## src/rtl/fast_square_sweep_ctrl_pkg.sv

```systemverilog
// Shared definitions for the fast-square sweep controller: FSM state encoding,
// config register bit layout and setting-register reset values.
package fast_square_sweep_ctrl_pkg;

    typedef enum logic [2:0] {
        ST_IDLE,
        ST_RESTART,
        ST_WAIT_LOCK,
        ST_SETTLE,
        ST_RECORD,
        ST_STEP,
        ST_DONE
    } state_e;

    localparam int CFG_STEPS_LSB = 0;
    localparam int CFG_STEPS_MSB = 7;
    localparam int CFG_CONT_BIT  = 8;
    localparam int CFG_EN_BIT    = 9;

    localparam logic [7:0] DEF_NUM_STEPS = 8'd34;
    localparam int         DEF_TICKS     = 35000;
    localparam int         DEF_SETTLE    = 0;

    // A programmed step count of zero still runs one step.
    function automatic logic [7:0] last_step_idx(input logic [7:0] numSteps);
        return (numSteps == 8'd0) ? 8'd0 : numSteps - 8'd1;
    endfunction

endpackage

```

## src/rtl/fast_square_pulse_gen.sv

```systemverilog
// Retriggerable fixed-width pulse generator: pulse_o is high for PULSE_CYCLES
// clocks starting the clock after trig_i; clr_i aborts a pulse in progress.
module fast_square_pulse_gen #(
    parameter int PULSE_CYCLES = 4
) (
    input  logic clock,
    input  logic reset,
    input  logic trig_i,
    input  logic clr_i,
    output logic pulse_o
);

    localparam int CW = $clog2(PULSE_CYCLES + 1);

    logic [CW-1:0] cnt_q, cnt_d;

    always_comb begin
        cnt_d = cnt_q;
        if (clr_i) begin
            cnt_d = '0;
        end else if (trig_i) begin
            cnt_d = CW'(PULSE_CYCLES);
        end else if (cnt_q != '0) begin
            cnt_d = cnt_q - CW'(1);
        end
    end

    always_ff @(posedge clock) begin
        if (reset) begin
            cnt_q <= '0;
        end else begin
            cnt_q <= cnt_d;
        end
    end

    assign pulse_o = (cnt_q != '0);

endmodule

```

## src/rtl/fast_square_sweep_ctrl.sv

```systemverilog
// Synthesizer frequency-sweep sequencer (restart, lock, settle, record, step).
// Define FAST_SQUARE_LOCK_TIMEOUT_EN to bound the lock wait by TIMEOUT_TICKS.
module fast_square_sweep_ctrl
    import fast_square_sweep_ctrl_pkg::*;
#(
    parameter logic [6:0] ADDR_CFG      = 7'd64,
    parameter logic [6:0] ADDR_TICKS    = 7'd65,
    parameter logic [6:0] ADDR_SETTLE   = 7'd66,
    parameter int         TICKS_W       = 20,
    parameter int         PULSE_CYCLES  = 4,
    parameter logic [TICKS_W-1:0] TIMEOUT_TICKS = 20'd640000
) (
    input  logic        clock,
    input  logic        reset,
    input  logic [6:0]  serial_addr,
    input  logic [31:0] serial_data,
    input  logic        serial_strobe,
    input  logic        pll_locked,
    output logic        freq_step_reset_out,
    output logic        freq_step_out,
    output logic        rx_reset,
    output logic        rx_next,
    output logic        rx_record,
    output logic [7:0]  step_idx,
    output logic        sweep_done,
    output logic        lock_fault
);

`ifdef FAST_SQUARE_LOCK_TIMEOUT_EN
    localparam bit TIMEOUT_EN = 1'b1;
`else
    localparam bit TIMEOUT_EN = 1'b0;
`endif

    localparam logic [TICKS_W-1:0] PULSE_LAST   = TICKS_W'(PULSE_CYCLES - 1);
    localparam logic [TICKS_W-1:0] TIMEOUT_LAST = TIMEOUT_TICKS - TICKS_W'(1);

    logic [7:0]         cfgSteps_q;
    logic               cfgCont_q;
    logic               cfgEn_q;
    logic [TICKS_W-1:0] cfgTicks_q;
    logic [TICKS_W-1:0] cfgSettle_q;
    logic               cfgWrite;

    logic [7:0]         shdLast_q;
    logic               shdCont_q;
    logic [TICKS_W-1:0] shdTicks_q;
    logic [TICKS_W-1:0] shdSettle_q;

    logic [1:0]         sync_q;
    logic               locked;

    state_e             state_q, state_d;
    logic [TICKS_W-1:0] cnt_q, cnt_d;
    logic [7:0]         stepIdx_q, stepIdx_d;
    logic               lockFault_q;

    logic               faultSet;
    logic               lossDiscard;
    logic               sweepDone;
    logic               zeroStep;
    logic [TICKS_W-1:0] recLast;
    logic [TICKS_W-1:0] settleLast;

    logic               unused_serial_hi;
    assign unused_serial_hi = ^serial_data[31:TICKS_W];

    assign cfgWrite = serial_strobe && (serial_addr == ADDR_CFG);

    always_ff @(posedge clock) begin
        if (reset) begin
            cfgSteps_q  <= DEF_NUM_STEPS;
            cfgCont_q   <= 1'b0;
            cfgEn_q     <= 1'b0;
            cfgTicks_q  <= TICKS_W'(DEF_TICKS);
            cfgSettle_q <= TICKS_W'(DEF_SETTLE);
        end else if (serial_strobe) begin
            if (serial_addr == ADDR_CFG) begin
                cfgSteps_q <= serial_data[CFG_STEPS_MSB:CFG_STEPS_LSB];
                cfgCont_q  <= serial_data[CFG_CONT_BIT];
                cfgEn_q    <= serial_data[CFG_EN_BIT];
            end
            if (serial_addr == ADDR_TICKS) begin
                cfgTicks_q <= serial_data[TICKS_W-1:0];
            end
            if (serial_addr == ADDR_SETTLE) begin
                cfgSettle_q <= serial_data[TICKS_W-1:0];
            end
        end
    end

    // Shadows freeze the sweep setup for the whole sweep; reloaded only in RESTART.
    always_ff @(posedge clock) begin
        if (reset) begin
            shdLast_q   <= last_step_idx(DEF_NUM_STEPS);
            shdCont_q   <= 1'b0;
            shdTicks_q  <= TICKS_W'(DEF_TICKS);
            shdSettle_q <= TICKS_W'(DEF_SETTLE);
        end else if (state_q == ST_RESTART) begin
            shdLast_q   <= last_step_idx(cfgSteps_q);
            shdCont_q   <= cfgCont_q;
            shdTicks_q  <= cfgTicks_q;
            shdSettle_q <= cfgSettle_q;
        end
    end

    always_ff @(posedge clock) begin
        if (reset) begin
            sync_q <= 2'b00;
        end else begin
            sync_q <= {sync_q[0], pll_locked};
        end
    end

    assign locked     = sync_q[1];
    assign recLast    = (shdTicks_q == '0) ? '0 : shdTicks_q - TICKS_W'(1);
    assign settleLast = (shdSettle_q == '0) ? '0 : shdSettle_q - TICKS_W'(1);

    always_ff @(posedge clock) begin
        if (reset) begin
            state_q     <= ST_IDLE;
            cnt_q       <= '0;
            stepIdx_q   <= 8'd0;
            lockFault_q <= 1'b0;
        end else begin
            state_q   <= state_d;
            cnt_q     <= cnt_d;
            stepIdx_q <= stepIdx_d;
            if (faultSet) begin
                lockFault_q <= 1'b1;
            end else if (cfgWrite) begin
                lockFault_q <= 1'b0;
            end
        end
    end

    // The shared counter restarts on every state change; a timeout restart keeps step_idx.
    always_comb begin
        state_d     = state_q;
        cnt_d       = (cnt_q == '1) ? cnt_q : cnt_q + TICKS_W'(1);
        stepIdx_d   = stepIdx_q;
        faultSet    = 1'b0;
        lossDiscard = 1'b0;
        sweepDone   = 1'b0;
        zeroStep    = 1'b0;

        case (state_q)
            ST_IDLE: begin
                if (cfgEn_q) begin
                    state_d  = ST_RESTART;
                    zeroStep = 1'b1;
                end
            end
            ST_RESTART: begin
                if (cnt_q >= PULSE_LAST) begin
                    state_d = ST_WAIT_LOCK;
                end
            end
            ST_WAIT_LOCK: begin
                if (locked) begin
                    state_d = (shdSettle_q == '0) ? ST_RECORD : ST_SETTLE;
                end else if (TIMEOUT_EN && (cnt_q >= TIMEOUT_LAST)) begin
                    faultSet = 1'b1;
                    state_d  = ST_RESTART;
                end
            end
            ST_SETTLE: begin
                if (!locked) begin
                    faultSet    = 1'b1;
                    lossDiscard = 1'b1;
                    state_d     = ST_WAIT_LOCK;
                end else if (cnt_q >= settleLast) begin
                    state_d = ST_RECORD;
                end
            end
            ST_RECORD: begin
                if (!locked) begin
                    faultSet    = 1'b1;
                    lossDiscard = 1'b1;
                    state_d     = ST_WAIT_LOCK;
                end else if (cnt_q >= recLast) begin
                    state_d = ST_STEP;
                end
            end
            ST_STEP: begin
                if (cnt_q >= PULSE_LAST) begin
                    stepIdx_d = (stepIdx_q == 8'hFF) ? stepIdx_q : stepIdx_q + 8'd1;
                    if (stepIdx_q == shdLast_q) begin
                        sweepDone = 1'b1;
                        if (shdCont_q) begin
                            state_d  = ST_RESTART;
                            zeroStep = 1'b1;
                        end else begin
                            state_d = ST_DONE;
                        end
                    end else begin
                        state_d = ST_WAIT_LOCK;
                    end
                end
            end
            ST_DONE: begin
                state_d = ST_DONE;
            end
            default: begin
                state_d = ST_IDLE;
            end
        endcase

        if (!cfgEn_q) begin
            state_d = ST_IDLE;
        end
        if (state_d != state_q) begin
            cnt_d = '0;
        end
        if (zeroStep && (state_d == ST_RESTART)) begin
            stepIdx_d = 8'd0;
        end
    end

    fast_square_pulse_gen #(
        .PULSE_CYCLES(PULSE_CYCLES)
    ) u_reset_pulse (
        .clock   (clock),
        .reset   (reset),
        .trig_i  ((state_d == ST_RESTART) && (state_q != ST_RESTART)),
        .clr_i   (state_d == ST_IDLE),
        .pulse_o (freq_step_reset_out)
    );

    fast_square_pulse_gen #(
        .PULSE_CYCLES(PULSE_CYCLES)
    ) u_step_pulse (
        .clock   (clock),
        .reset   (reset),
        .trig_i  ((state_d == ST_STEP) && (state_q != ST_STEP)),
        .clr_i   (state_d == ST_IDLE),
        .pulse_o (freq_step_out)
    );

    assign rx_reset   = (state_q == ST_IDLE) || (state_q == ST_RESTART);
    assign rx_record  = (state_q == ST_RECORD) && locked;
    assign rx_next    = ((state_q == ST_STEP) && (cnt_q == '0)) || lossDiscard;
    assign step_idx   = stepIdx_q;
    assign sweep_done = sweepDone;
    assign lock_fault = lockFault_q;

endmodule

```

## config.mk

```make
export PLATFORM = ihp-sg13g2
export DESIGN_NAME = fast_square_sweep_ctrl
export DESIGN_NICKNAME = d
export VERILOG_FILES = /design/src/rtl/fast_square_sweep_ctrl_pkg.sv /design/src/rtl/fast_square_pulse_gen.sv /design/src/rtl/fast_square_sweep_ctrl.sv
export SDC_FILE = /design/constraint.sdc
export NUM_CORES = 1
export LEC_CHECK = 0
export BUFFER_PORTS_ARGS = -buffer_cell sg13g2_buf_4
export CAP_MARGIN = 40
export CORE_ASPECT_RATIO = 0.8
export CORE_MARGIN = 20
export CORE_UTILIZATION = 60
export DETAILED_ROUTE_END_ITERATION = 6
export PLACE_DENSITY = 0.84
export SYNTH_ARGS = -nofsm -noshare
export SYNTH_HDL_FRONTEND = slang
export SYNTH_HIERARCHICAL = 1
export SYNTH_SLANG_ARGS = --single-unit
```

## constraint.sdc

```tcl
create_clock -name clock -period 2.7 [get_ports clock]
set_input_delay 0.135 -clock clock [delete_from_list [all_inputs] [get_ports clock]]
set_output_delay 0.135 -clock clock [all_outputs]
set_load 0.03 [all_outputs]
```

==> flow_summary_export.csv, run 1 <==
group,metric,value,unit
sta,tns,0,ns
hold_path,worstHoldStart,"serial_addr[1]",
sta,worst_clock_skew,0.00836,ns
floorplan,die_h,188,um
synthesis,synth.avg_cell_area,14.0,um^2
run_status,status,"finished, violations left",
setup_path,crit_path_start_kind,"flop",
synthesis,synth_top_area_share,41.6,%
hold_path,hold_end,"cfgEn_q",
floorplan,fp.dieW,225,um
synthesis,synth_comb_area_leader,"simple AND/OR/NAND/NOR gates",
setup_path,r2r_end,"cnt_q[17]",
synthesis,ys_warn_count,5,
detailed_routing,drt_wl_total,35.2,mm
synthesis,seq_area_frac_synth,41.6,%
clocking,cts_root_buffer,"buf_8",
sta,grt_setup_unrepaired,"no",
setup_path,end_kind,"flop",
synthesis,synthSimpleGateAreaFrac,31.9,%
layout,final_common_cell,"nand2_1",
clocking,cts_sinks,139,
global_routing,grt_pass1_vias,8741,
synthesis,synth_xor_area_share,4.08,%
power,p_int,4.58,mW
sta,fmax,0.395,GHz
synthesis,synth_compound_area_share,14.2,%
detailed_routing,firstDrtPassIters,5,
setup_path,r2r_start,"shdSettle_q[4]",
synthesis,syn-cell-area,16400,um^2
synthesis,muxShareOfSynthArea,1.01,%
synthesis,ys_seq_elements,139,
global_routing,top_usage_layer,"Metal2",
detailed_routing,drcViolationCount,0,
floorplan,io_pins,58,
synthesis,netlist_instances,1172,
global_routing,grt_use_metal4,0.0309,%
power,p_leak,540,nW
power,clkPwrFrac,46.8,%
power,combPwrFrac,2.4,%
layout,seqCellArea,6810,um^2
detailed_routing,wire_per_inst,24.6,um
layout,area_growth,21.4,%
clocking,cts_tree,"done",
global_routing,grt_pass1_wl,55.8,mm
sta,worst_pin_slew,0.551,ns
sta,fin_crit_sh,93.8,%
power,netSwitchingPower,0.863,mW
global_routing,grt_max_degree,17,
synthesis,ys.flop_type,"dfrbpq_1",
synthesis,ys_top_cells_by_area,"dfrbpq_1, nand2_1, a21oi_1",
clocking,worstSkewPairLatency,0.37,ns
floorplan,die-area,42200,um^2
layout,fillers,1152,
clocking,htreeDepth,5,
layout,drive_above_1_share,9.31,%
setup_path,r2r_cells,13,
hold_path,worstHoldPathType,"in -> reg",
layout,most-common-layout-cells,"nand2_1, dfrbpq_1, tiehi",
setup_path,critical_path_required,2.93,ns
synthesis,synth.distinct_cells,36,
place,gp_congestion,0.540,
sta,drv_fanout,1,
layout,multi_input_area,8380,um^2
clocking,cts_buffer_depth,3,
floorplan,rows,38,
flow_run,drv_cap,0,
detailed_routing,vias,8817,
place,hpwl,25.4,mm
setup_path,arrival,2.76,ns
clocking,clkTransAtPathRegs,0.03,ns
power,pwr-share-seq,50.8,%
floorplan,well_tap_count,0,
layout,antennaDiodeCount,0,
layout,final_nets,1462,
power,vdd_drop_max,20.6,mV
setup_path,worstPathMaxFanout,7,
place,port-buffer-count,45,
global_routing,grt_use_metal3,17.8,%
sta,slew_headroom,78.0,%
setup_path,criticalPathCategory,"reg -> reg",
power,p_per_area,274,nW/um^2
global_routing,use_metal2,26.9,%
global_routing,grt_overflow,0,
sta,slew_viol_final,0,
setup_path,rrSetupSlack,0.17,ns
floorplan,start_util,61.9,%
place,place_inst,1343,
hold_path,min_path_cells,4,
detailed_routing,ant_nets,0,
floorplan,core,26500,um^2
synthesis,yosysTopAreaCell,"dfrbpq_1",
sta,hold_violations,0,
detailed_routing,drt-initial-drc-count,513,
sta,finalSetupViolCount,0,
global_routing,antenna_found_initial,0,
global_routing,grtUsageTotal,10.9,%
run_status,violations,"max-fanout violations",
layout,finalNonFillerCells,1428,
clocking,numCtsBuffers,49,
sta,layout_min_cycle_time,2.53,ns
power,sw_frac_of_total,15.8,%
detailed_routing,via_per_inst,6.17,
## cells by family after synthesis
logic type                after synthesis
and+or+nand+nor                       582
AOI/OAI and AO/OA                     235
buffers and inverters                 159
DFF                                   139
xor gates and xnor gates               46
muxes                                   8
other                                   3
## area by class of cell
cell class                      instances  share of cell area (%)
Clock buffer                           49                    7.56
Clock inverter                         11                   0.301
Inverter                               44                    1.20
Multi-Input combinational cell        871                    42.1
Sequential cell                       139                    34.2
Tie cell                              139                    5.07
Timing Repair Buffer                  175                    9.47
## worst max-delay path, stage by stage, from the launching register on
cell and delay (ns):
dfrbpq_1 0.23, nor4_1 0.21, nand4_1 0.22, nor4_1 0.28
a21o_1 0.18, nand4_1 0.10, nor4_1 0.20, a221oi_1 0.16
buf_8 0.12, nor4_1 0.14, o21ai_1 0.12, buf_8 0.11
buf_1 0.16, nor4_2 0.16
## stage by stage
| stage | hold slack (ns) | setup WS (ns) | util, % | instance area (um^2) | total power, mW |
|---|---|---|---|---|---|
| 3_3_place_gp | 0.248 | 0.219 | 67.7 | 17900 | 2.89 |
| 5_1_grt | 0.0502 | 0.000103 | 75.1 | 19900 | 5.57 |
| 4_1_cts | 0.0219 | 0.139 | 75.0 | 19800 | 5.44 |
| 6_report | 0.0386 | 0.166 | 75.1 | 19900 | 5.45 |
| 2_1_floorplan | 0.194 | 0.406 | - | 17400 | 2.85 |
| 3_5_place_dp | 0.248 | 0.159 | 67.7 | 17900 | 2.89 |
## Yosys cell counts (19+ instances only)
cell and count:
nand2_1 242, dfrbpq_1 139, a21oi_1 131, buf_1 97, nor2_1 65, o21ai_1 56, inv_1 44, nand3_1 37
nor3_1 37, xnor2_1 37, nor2b_1 32, nand2b_1 28, nor4_1 24, a221oi_1 21, nor3_2 19
## power by group through the flow
stage / sequential [mW] / combinational, mW / clock [mW]
6_report: 2.77 / 0.131 / 2.55
5_1_grt: 2.77 / 0.143 / 2.65
4_1_cts: 2.77 / 0.124 / 2.55
3_5_place_dp: 2.79 / 0.102 / 0
3_3_place_gp: 2.79 / 0.101 / 0
2_1_floorplan: 2.79 / 0.0597 / 0
## state kept, by name, summed over array words and instances, names as in the netlist
signal / cells
cfgSteps_q: 8
cfgCont_q: 1
shdCont_q: 1
sync_q: 2
shdLast_q: 8
state_q: 3
step_idx: 8
u_reset_pulse/cnt_q: 3
cfgEn_q: 1
lock_fault: 1
cnt_q: 20
shdTicks_q: 20
shdSettle_q: 20
cfgSettle_q: 20
cfgTicks_q: 20
u_step_pulse/cnt_q: 3
## how the worst max path moves through the flow
stage	startpoint	to	slack, ns	cells after the start
final	shdSettle_q[4]	cnt_q[17]	0.17	13
after CTS	shdTicks_q[0]	u_reset_pulse/cnt_q[0]	0.14	13
after detailed placement	shdTicks_q[0]	u_reset_pulse/cnt_q[2]	0.16	13
after global routing	shdTicks_q[2]	u_reset_pulse/cnt_q[0]	0.0001	15
after floorplan	shdTicks_q[2]	cnt_q[17]	0.41	13
after global placement	shdSettle_q[4]	cnt_q[17]	0.22	12
## routing by layer
| layer | vias up | wire length [um] | part of all wire (%) |
|---|---|---|---|
| Metal1 | 4451 | - | - |
| Metal2 | 4016 | 17700 | 50 |
| Metal3 | 337 | 15800 | 45 |
| Metal4 | 13 | 1560 | 4.4 |
| Metal5 | - | 111 | 0.32 |
## timing repair
action                                  4_1_cts  5_1_grt
resized for setup                             0        0
setup buffers                                 0        3
endpoints found under the hold margin        53        0
endpoints found under the setup margin        0       28
hold buffers                                 22        0
Note: power is estimated with default switching activity, not from simulation.
==> run 2: changes to the inputs <==
--- a/config.mk
+++ b/config.mk
@@ -11,7 +11,7 @@
 export CORE_MARGIN = 20
 export CORE_UTILIZATION = 60
 export DETAILED_ROUTE_END_ITERATION = 6
-export PLACE_DENSITY = 0.84
+export PLACE_DENSITY = 0.81
 export SYNTH_ARGS = -nofsm -noshare
 export SYNTH_HDL_FRONTEND = slang
 export SYNTH_HIERARCHICAL = 1
==> flow_summary_export.csv, run 2 (synthesis gave the netlist of run 1 again) <==
group,metric,value,unit
run_status,status,"finished, violations left",
run_status,violations,"max-fanout violations",
detailed_routing,drt-initial-drc-count,555,
sta,worst_clock_skew,0.00897,ns
detailed_routing,drt_wl_total,34.3,mm
clocking,cts_tree,"done",
floorplan,fp.dieW,225,um
power,sw_frac_of_total,15.7,%
sta,hold_violations,0,
power,pwr-share-seq,50.9,%
power,p_per_area,273,nW/um^2
layout,post-route-util,75.1,%
floorplan,die-area,42200,um^2
floorplan,io_pins,58,
layout,final_common_cell,"nand2_1",
floorplan,die_h,188,um
place,placedInstanceArea,17900,um^2
power,vdd_drop_max,4.84,mV
place,hpwl,25.4,mm
hold_path,worstHoldStart,"serial_addr[1]",
global_routing,top_usage_layer,"Metal2",
place,gp_congestion,0.542,
global_routing,grt_max_degree,17,
layout,antennaDiodeCount,0,
power,combPwrFrac,2.4,%
clocking,htreeDepth,5,
sta,worst_pin_slew,0.506,ns
clocking,worstSkewPairLatency,0.37,ns
place,place_inst,1349,
detailed_routing,wire_per_inst,23.9,um
global_routing,grt_use_metal4,0.0926,%
detailed_routing,ant_nets,0,
power,total_power,5.44,mW
setup_path,worstPathMaxFanout,4,
layout,finalNonFillerCells,1434,
sta,slew_headroom,79.8,%
sta,fmax,0.395,GHz
detailed_routing,firstDrtPassIters,5,
layout,area_growth,21.4,%
layout,drive_above_1_share,9.41,%
clocking,cts_sinks,139,
global_routing,grt_pass1_vias,8349,
global_routing,grt_use_metal3,17.9,%
clocking,cts_buffer_depth,3,
power,p_int,4.58,mW
layout,stdcell_area,19900,um^2
detailed_routing,via_per_inst,5.96,
setup_path,criticalPathCategory,"reg -> reg",
clocking,numCtsBuffers,49,
layout,final_nets,1468,
sta,layout_min_cycle_time,2.53,ns
sta,fin_crit_sh,93.8,%
sta,finalSetupViolCount,0,
power,p_leak,531,nW
global_routing,grtUsageTotal,10.6,%
floorplan,core,26500,um^2
global_routing,grt_pass1_wl,53.7,mm
global_routing,grt_overflow,0,
setup_path,crit_path_start_kind,"flop",
global_routing,use_metal2,25.3,%
setup_path,crit_start,"shdTicks_q[2]",
detailed_routing,vias,8549,
clocking,cts_root_buffer,"buf_8",
floorplan,well_tap_count,0,
setup_path,critical_path_required,2.92,ns
setup_path,r2r_start,"shdTicks_q[2]",
sta,slew_viol_final,0,
sta,drv_fanout,1,
place,port-buffer-count,45,
setup_path,arrival,2.76,ns
hold_path,worstHoldPathType,"in -> reg",
layout,fillers,1223,
global_routing,antenna_found_initial,0,
detailed_routing,drcViolationCount,0,
sta,tns,0,ns
setup_path,end_kind,"flop",
power,clkPwrFrac,46.7,%
floorplan,start_util,61.9,%
power,netSwitchingPower,0.853,mW
floorplan,rows,38,
flow_run,drv_cap,0,
layout,most-common-layout-cells,"nand2_1, dfrbpq_1, tiehi",
clocking,clkTransAtPathRegs,0.03,ns
## run 2: layout make-up
type	count	area [um^2]	area share [%]
Timing Repair Buffer	181	1870	9.39
Tie cell	139	1010	5.07
Sequential cell	139	6810	34.2
Clock inverter	11	59.9	0.301
Clock buffer	49	1500	7.56
Inverter	44	240	1.20
Multi-Input combinational cell	871	8400	42.2
## run 2: worst max-delay path: stages (launching register included)
cell      delay (ns)
dfrbpq_1        0.19
nor4_2          0.15
buf_2           0.14
buf_1           0.12
and4_1          0.21
nand2_2         0.11
nor4_2          0.22
a221oi_1        0.14
a221oi_1        0.19
buf_1           0.13
nand3_1         0.09
o21ai_1         0.16
a21o_1          0.19
nor3_1          0.08
buf_1           0.11
nor4_1          0.13
## run 2: final timing paths
check                           end  cells after the start  slack, ns
max          u_reset_pulse/cnt_q[0]                     15       0.17
min reg2reg               sync_q[1]                      1       0.25
max reg2reg  u_reset_pulse/cnt_q[0]                     15       0.17
min                   cfgSteps_q[3]                      4        0.1
## run 2: timing repair
action / CTS / global route
setup endpoints to repair: 0 / 29
setup buffers: 0 / 3
hold endpoints to repair: 53 / 0
hold buffers: 22 / 0
resized for setup: 0 / 2
## run 2: metrics by stage
step / setup slack, ns / hold WS [ns]
final: 0.167 / 0.0977
after global routing: -0.00888 / 0.0800
after CTS: 0.0921 / 0.0346
after detailed placement: 0.102 / 0.250
after global placement: 0.195 / 0.248
after floorplan: 0.406 / 0.194
## run 2: layer usage
metal	wire length [um]	up-vias	share of wire (%)
Metal5	108	-	0.31
Metal4	1170	12	3.4
Metal3	15900	227	46
Metal2	17200	3847	50
Metal1	-	4463	-
## run 2: power by group through the flow
stage,registers (mW),logic [mW],clock network (mW)
floorplan,2.79,0.0597,0
global placement,2.79,0.0994,0
detailed placement,2.79,0.101,0
CTS,2.77,0.122,2.55
global route,2.77,0.141,2.66
finish,2.77,0.129,2.54
==> run 3: changes to the inputs <==
--- a/config.mk
+++ b/config.mk
@@ -12,6 +12,7 @@
 export CORE_UTILIZATION = 60
 export DETAILED_ROUTE_END_ITERATION = 6
 export PLACE_DENSITY = 0.81
+export REMOVE_ABC_BUFFERS = 1
 export SYNTH_ARGS = -nofsm -noshare
 export SYNTH_HDL_FRONTEND = slang
 export SYNTH_HIERARCHICAL = 1
==> flow_summary_export.csv, run 3 (synthesis gave the netlist of run 1 again) <==
group,metric,value,unit
setup_path,crit_path_start_kind,"flop",
detailed_routing,firstDrtPassIters,4,
clocking,cts_root_buffer,"buf_8",
run_status,violations,"max-fanout violations",
sta,fmax,0.392,GHz
power,pwr-share-seq,50.9,%
setup_path,path_depth,13,
setup_path,r2r_start,"shdTicks_q[8]",
floorplan,die_h,188,um
sta,worst_pin_slew,0.428,ns
clocking,cts_tree,"done",
power,p_int,4.58,mW
floorplan,die-area,42200,um^2
clocking,cts_sinks,139,
layout,drive_above_1_share,9.56,%
hold_path,worstHoldPathType,"in -> reg",
layout,stdcell_area,19900,um^2
global_routing,antenna_found_initial,0,
setup_path,end_kind,"flop",
sta,hold_violations,0,
setup_path,cp_num_buf_inv,3,
floorplan,core,26500,um^2
place,place_inst,1346,
layout,antennaDiodeCount,0,
sta,grt_setup_unrepaired,"no",
setup_path,r2r_cells,13,
global_routing,grt_max_degree,17,
flow_run,drv_cap,0,
detailed_routing,wire_per_inst,24.4,um
clocking,clkTransAtPathRegs,0.03,ns
clocking,htreeDepth,5,
layout,final_common_cell,"nand2_1",
setup_path,critPathTopFamily,"simple AND/OR/NAND/NOR gates",
floorplan,rows,38,
detailed_routing,vias,8749,
floorplan,io_pins,58,
clocking,numCtsBuffers,49,
setup_path,cpMostUsedCell,"a221oi_1",
setup_path,crit_start,"shdTicks_q[8]",
sta,fin_crit_sh,94.5,%
sta,slew_headroom,82.9,%
place,gp_congestion,0.551,
global_routing,grt_overflow,0,
sta,slew_viol_final,0,
power,netSwitchingPower,0.855,mW
power,p_leak,539,nW
power,vdd_drop_max,19.5,mV
power,sw_frac_of_total,15.7,%
power,combPwrFrac,2.4,%
detailed_routing,ant_nets,0,
power,p_per_area,273,nW/um^2
sta,hold-worst-slack,0.0393,ns
detailed_routing,drcViolationCount,0,
clocking,worstSkewPairLatency,0.38,ns
floorplan,start_util,61.9,%
setup_path,rrSetupSlack,0.15,ns
setup_path,r2r_end,"cnt_q[3]",
sta,drv_fanout,1,
global_routing,grt_pass1_wl,55.2,mm
setup_path,crit_chain,"nor4_2 > nand4_1 > buf_2 > nor4_2 > nand4_1 > and4_1 > a221oi_1 > and3_1 > a221oi_1 > a221oi_1 > buf_8 > buf_1 > nor3_2",
setup_path,arrival,2.79,ns
floorplan,fp.dieW,225,um
setup_path,criticalPathCategory,"reg -> reg",
clocking,cts_buffer_depth,3,
place,hpwl,26.3,mm
hold_path,worstHoldStart,"serial_addr[1]",
detailed_routing,via_per_inst,6.11,
run_status,status,"finished, violations left",
global_routing,grt_pass1_vias,8540,
setup_path,worstPathMaxFanout,8,
global_routing,grtUsageTotal,10.9,%
layout,most-common-layout-cells,"nand2_1, dfrbpq_1, tiehi",
setup_path,slowest_stage,"nor4_2",
detailed_routing,drt-initial-drc-count,542,
sta,worst_clock_skew,0.0178,ns
place,placedInstanceArea,17900,um^2
layout,finalNonFillerCells,1433,
detailed_routing,drt_wl_total,35.0,mm
floorplan,well_tap_count,0,
layout,final_nets,1467,
power,clkPwrFrac,46.7,%
sta,layout_min_cycle_time,2.55,ns
sta,tns,0,ns
setup_path,slowest_delay,0.30,ns
sta,finalSetupViolCount,0,
setup_path,critical_path_required,2.94,ns
place,port-buffer-count,45,
setup_path,cp-endpoint,"cnt_q[3]",
layout,area_growth,21.5,%
-- run 3: changes by cell type in the layout (fill, tap and decap cells not counted) --
cell,delta
buf_8,+1
buf_4,+1
nor4_1,+1
nor3_2,+1
buf_1,-3
nor4_2,-1
nor3_1,-1
-- run 3: area by class of cell --
class	count	area [um^2]
Multi-Input combinational cell	871	8400
Clock inverter	11	59.9
Sequential cell	139	6810
Inverter	44	240
Tie cell	139	1010
Timing Repair Buffer	180	1890
Clock buffer	49	1500
Fill cell	1163	6570
-- run 3: worst min-delay path by stage --
stage,to,cells past startpoint
6_report,cfgCont_q,4
5_1_grt,cfgCont_q,4
4_1_cts,cfgCont_q,4
3_5_place_dp,sync_q[1],1
3_3_place_gp,sync_q[1],1
2_1_floorplan,cfgCont_q,1
-- run 3: repair_timing --
action | CTS | global route
endpoints found under the setup margin | 0 | 31
hold buffers | 22 | 0
setup buffers | 0 | 5
hold endpoints to repair | 55 | 0
resized for setup | 0 | 2
-- run 3: routing by layer --
layer | track usage (%) | up-vias | routed length [um]
Metal1 | - | 4454 | -
Metal5 | 0.0163 | - | 39
Metal4 | 0.597 | 12 | 1870
Metal2 | 26.1 | 3945 | 17200
Metal3 | 17.8 | 338 | 16000
-- run 3: worst register-to-register path, stage delays in order (launching register included) --
cell	delay, ns
dfrbpq_1	0.20
nor4_2	0.30
nand4_1	0.18
buf_2	0.16
nor4_2	0.18
nand4_1	0.14
and4_1	0.14
a221oi_1	0.26
and3_1	0.20
a221oi_1	0.11
a221oi_1	0.21
buf_8	0.14
buf_1	0.14
nor3_2	0.06
-- run 3: power by group through the flow --
| stage | registers, mW | logic (mW) | clock network (mW) |
|---|---|---|---|
| after floorplan | 2.79 | 0.0433 | 0 |
| after global routing | 2.77 | 0.144 | 2.65 |
| final | 2.77 | 0.132 | 2.54 |
| after CTS | 2.77 | 0.125 | 2.55 |
| after global placement | 2.79 | 0.103 | 0 |
| after detailed placement | 2.79 | 0.104 | 0 |
-- run 3: metrics by stage --
stage	utilization (%)	setup WS [ns]	total power [mW]
floorplan	-	-0.623	2.83
global placement	67.7	0.175	2.89
detailed placement	67.7	0.0284	2.89
CTS	75.0	0.0385	5.44
global route	75.2	0.000635	5.56
finish	75.2	0.148	5.44
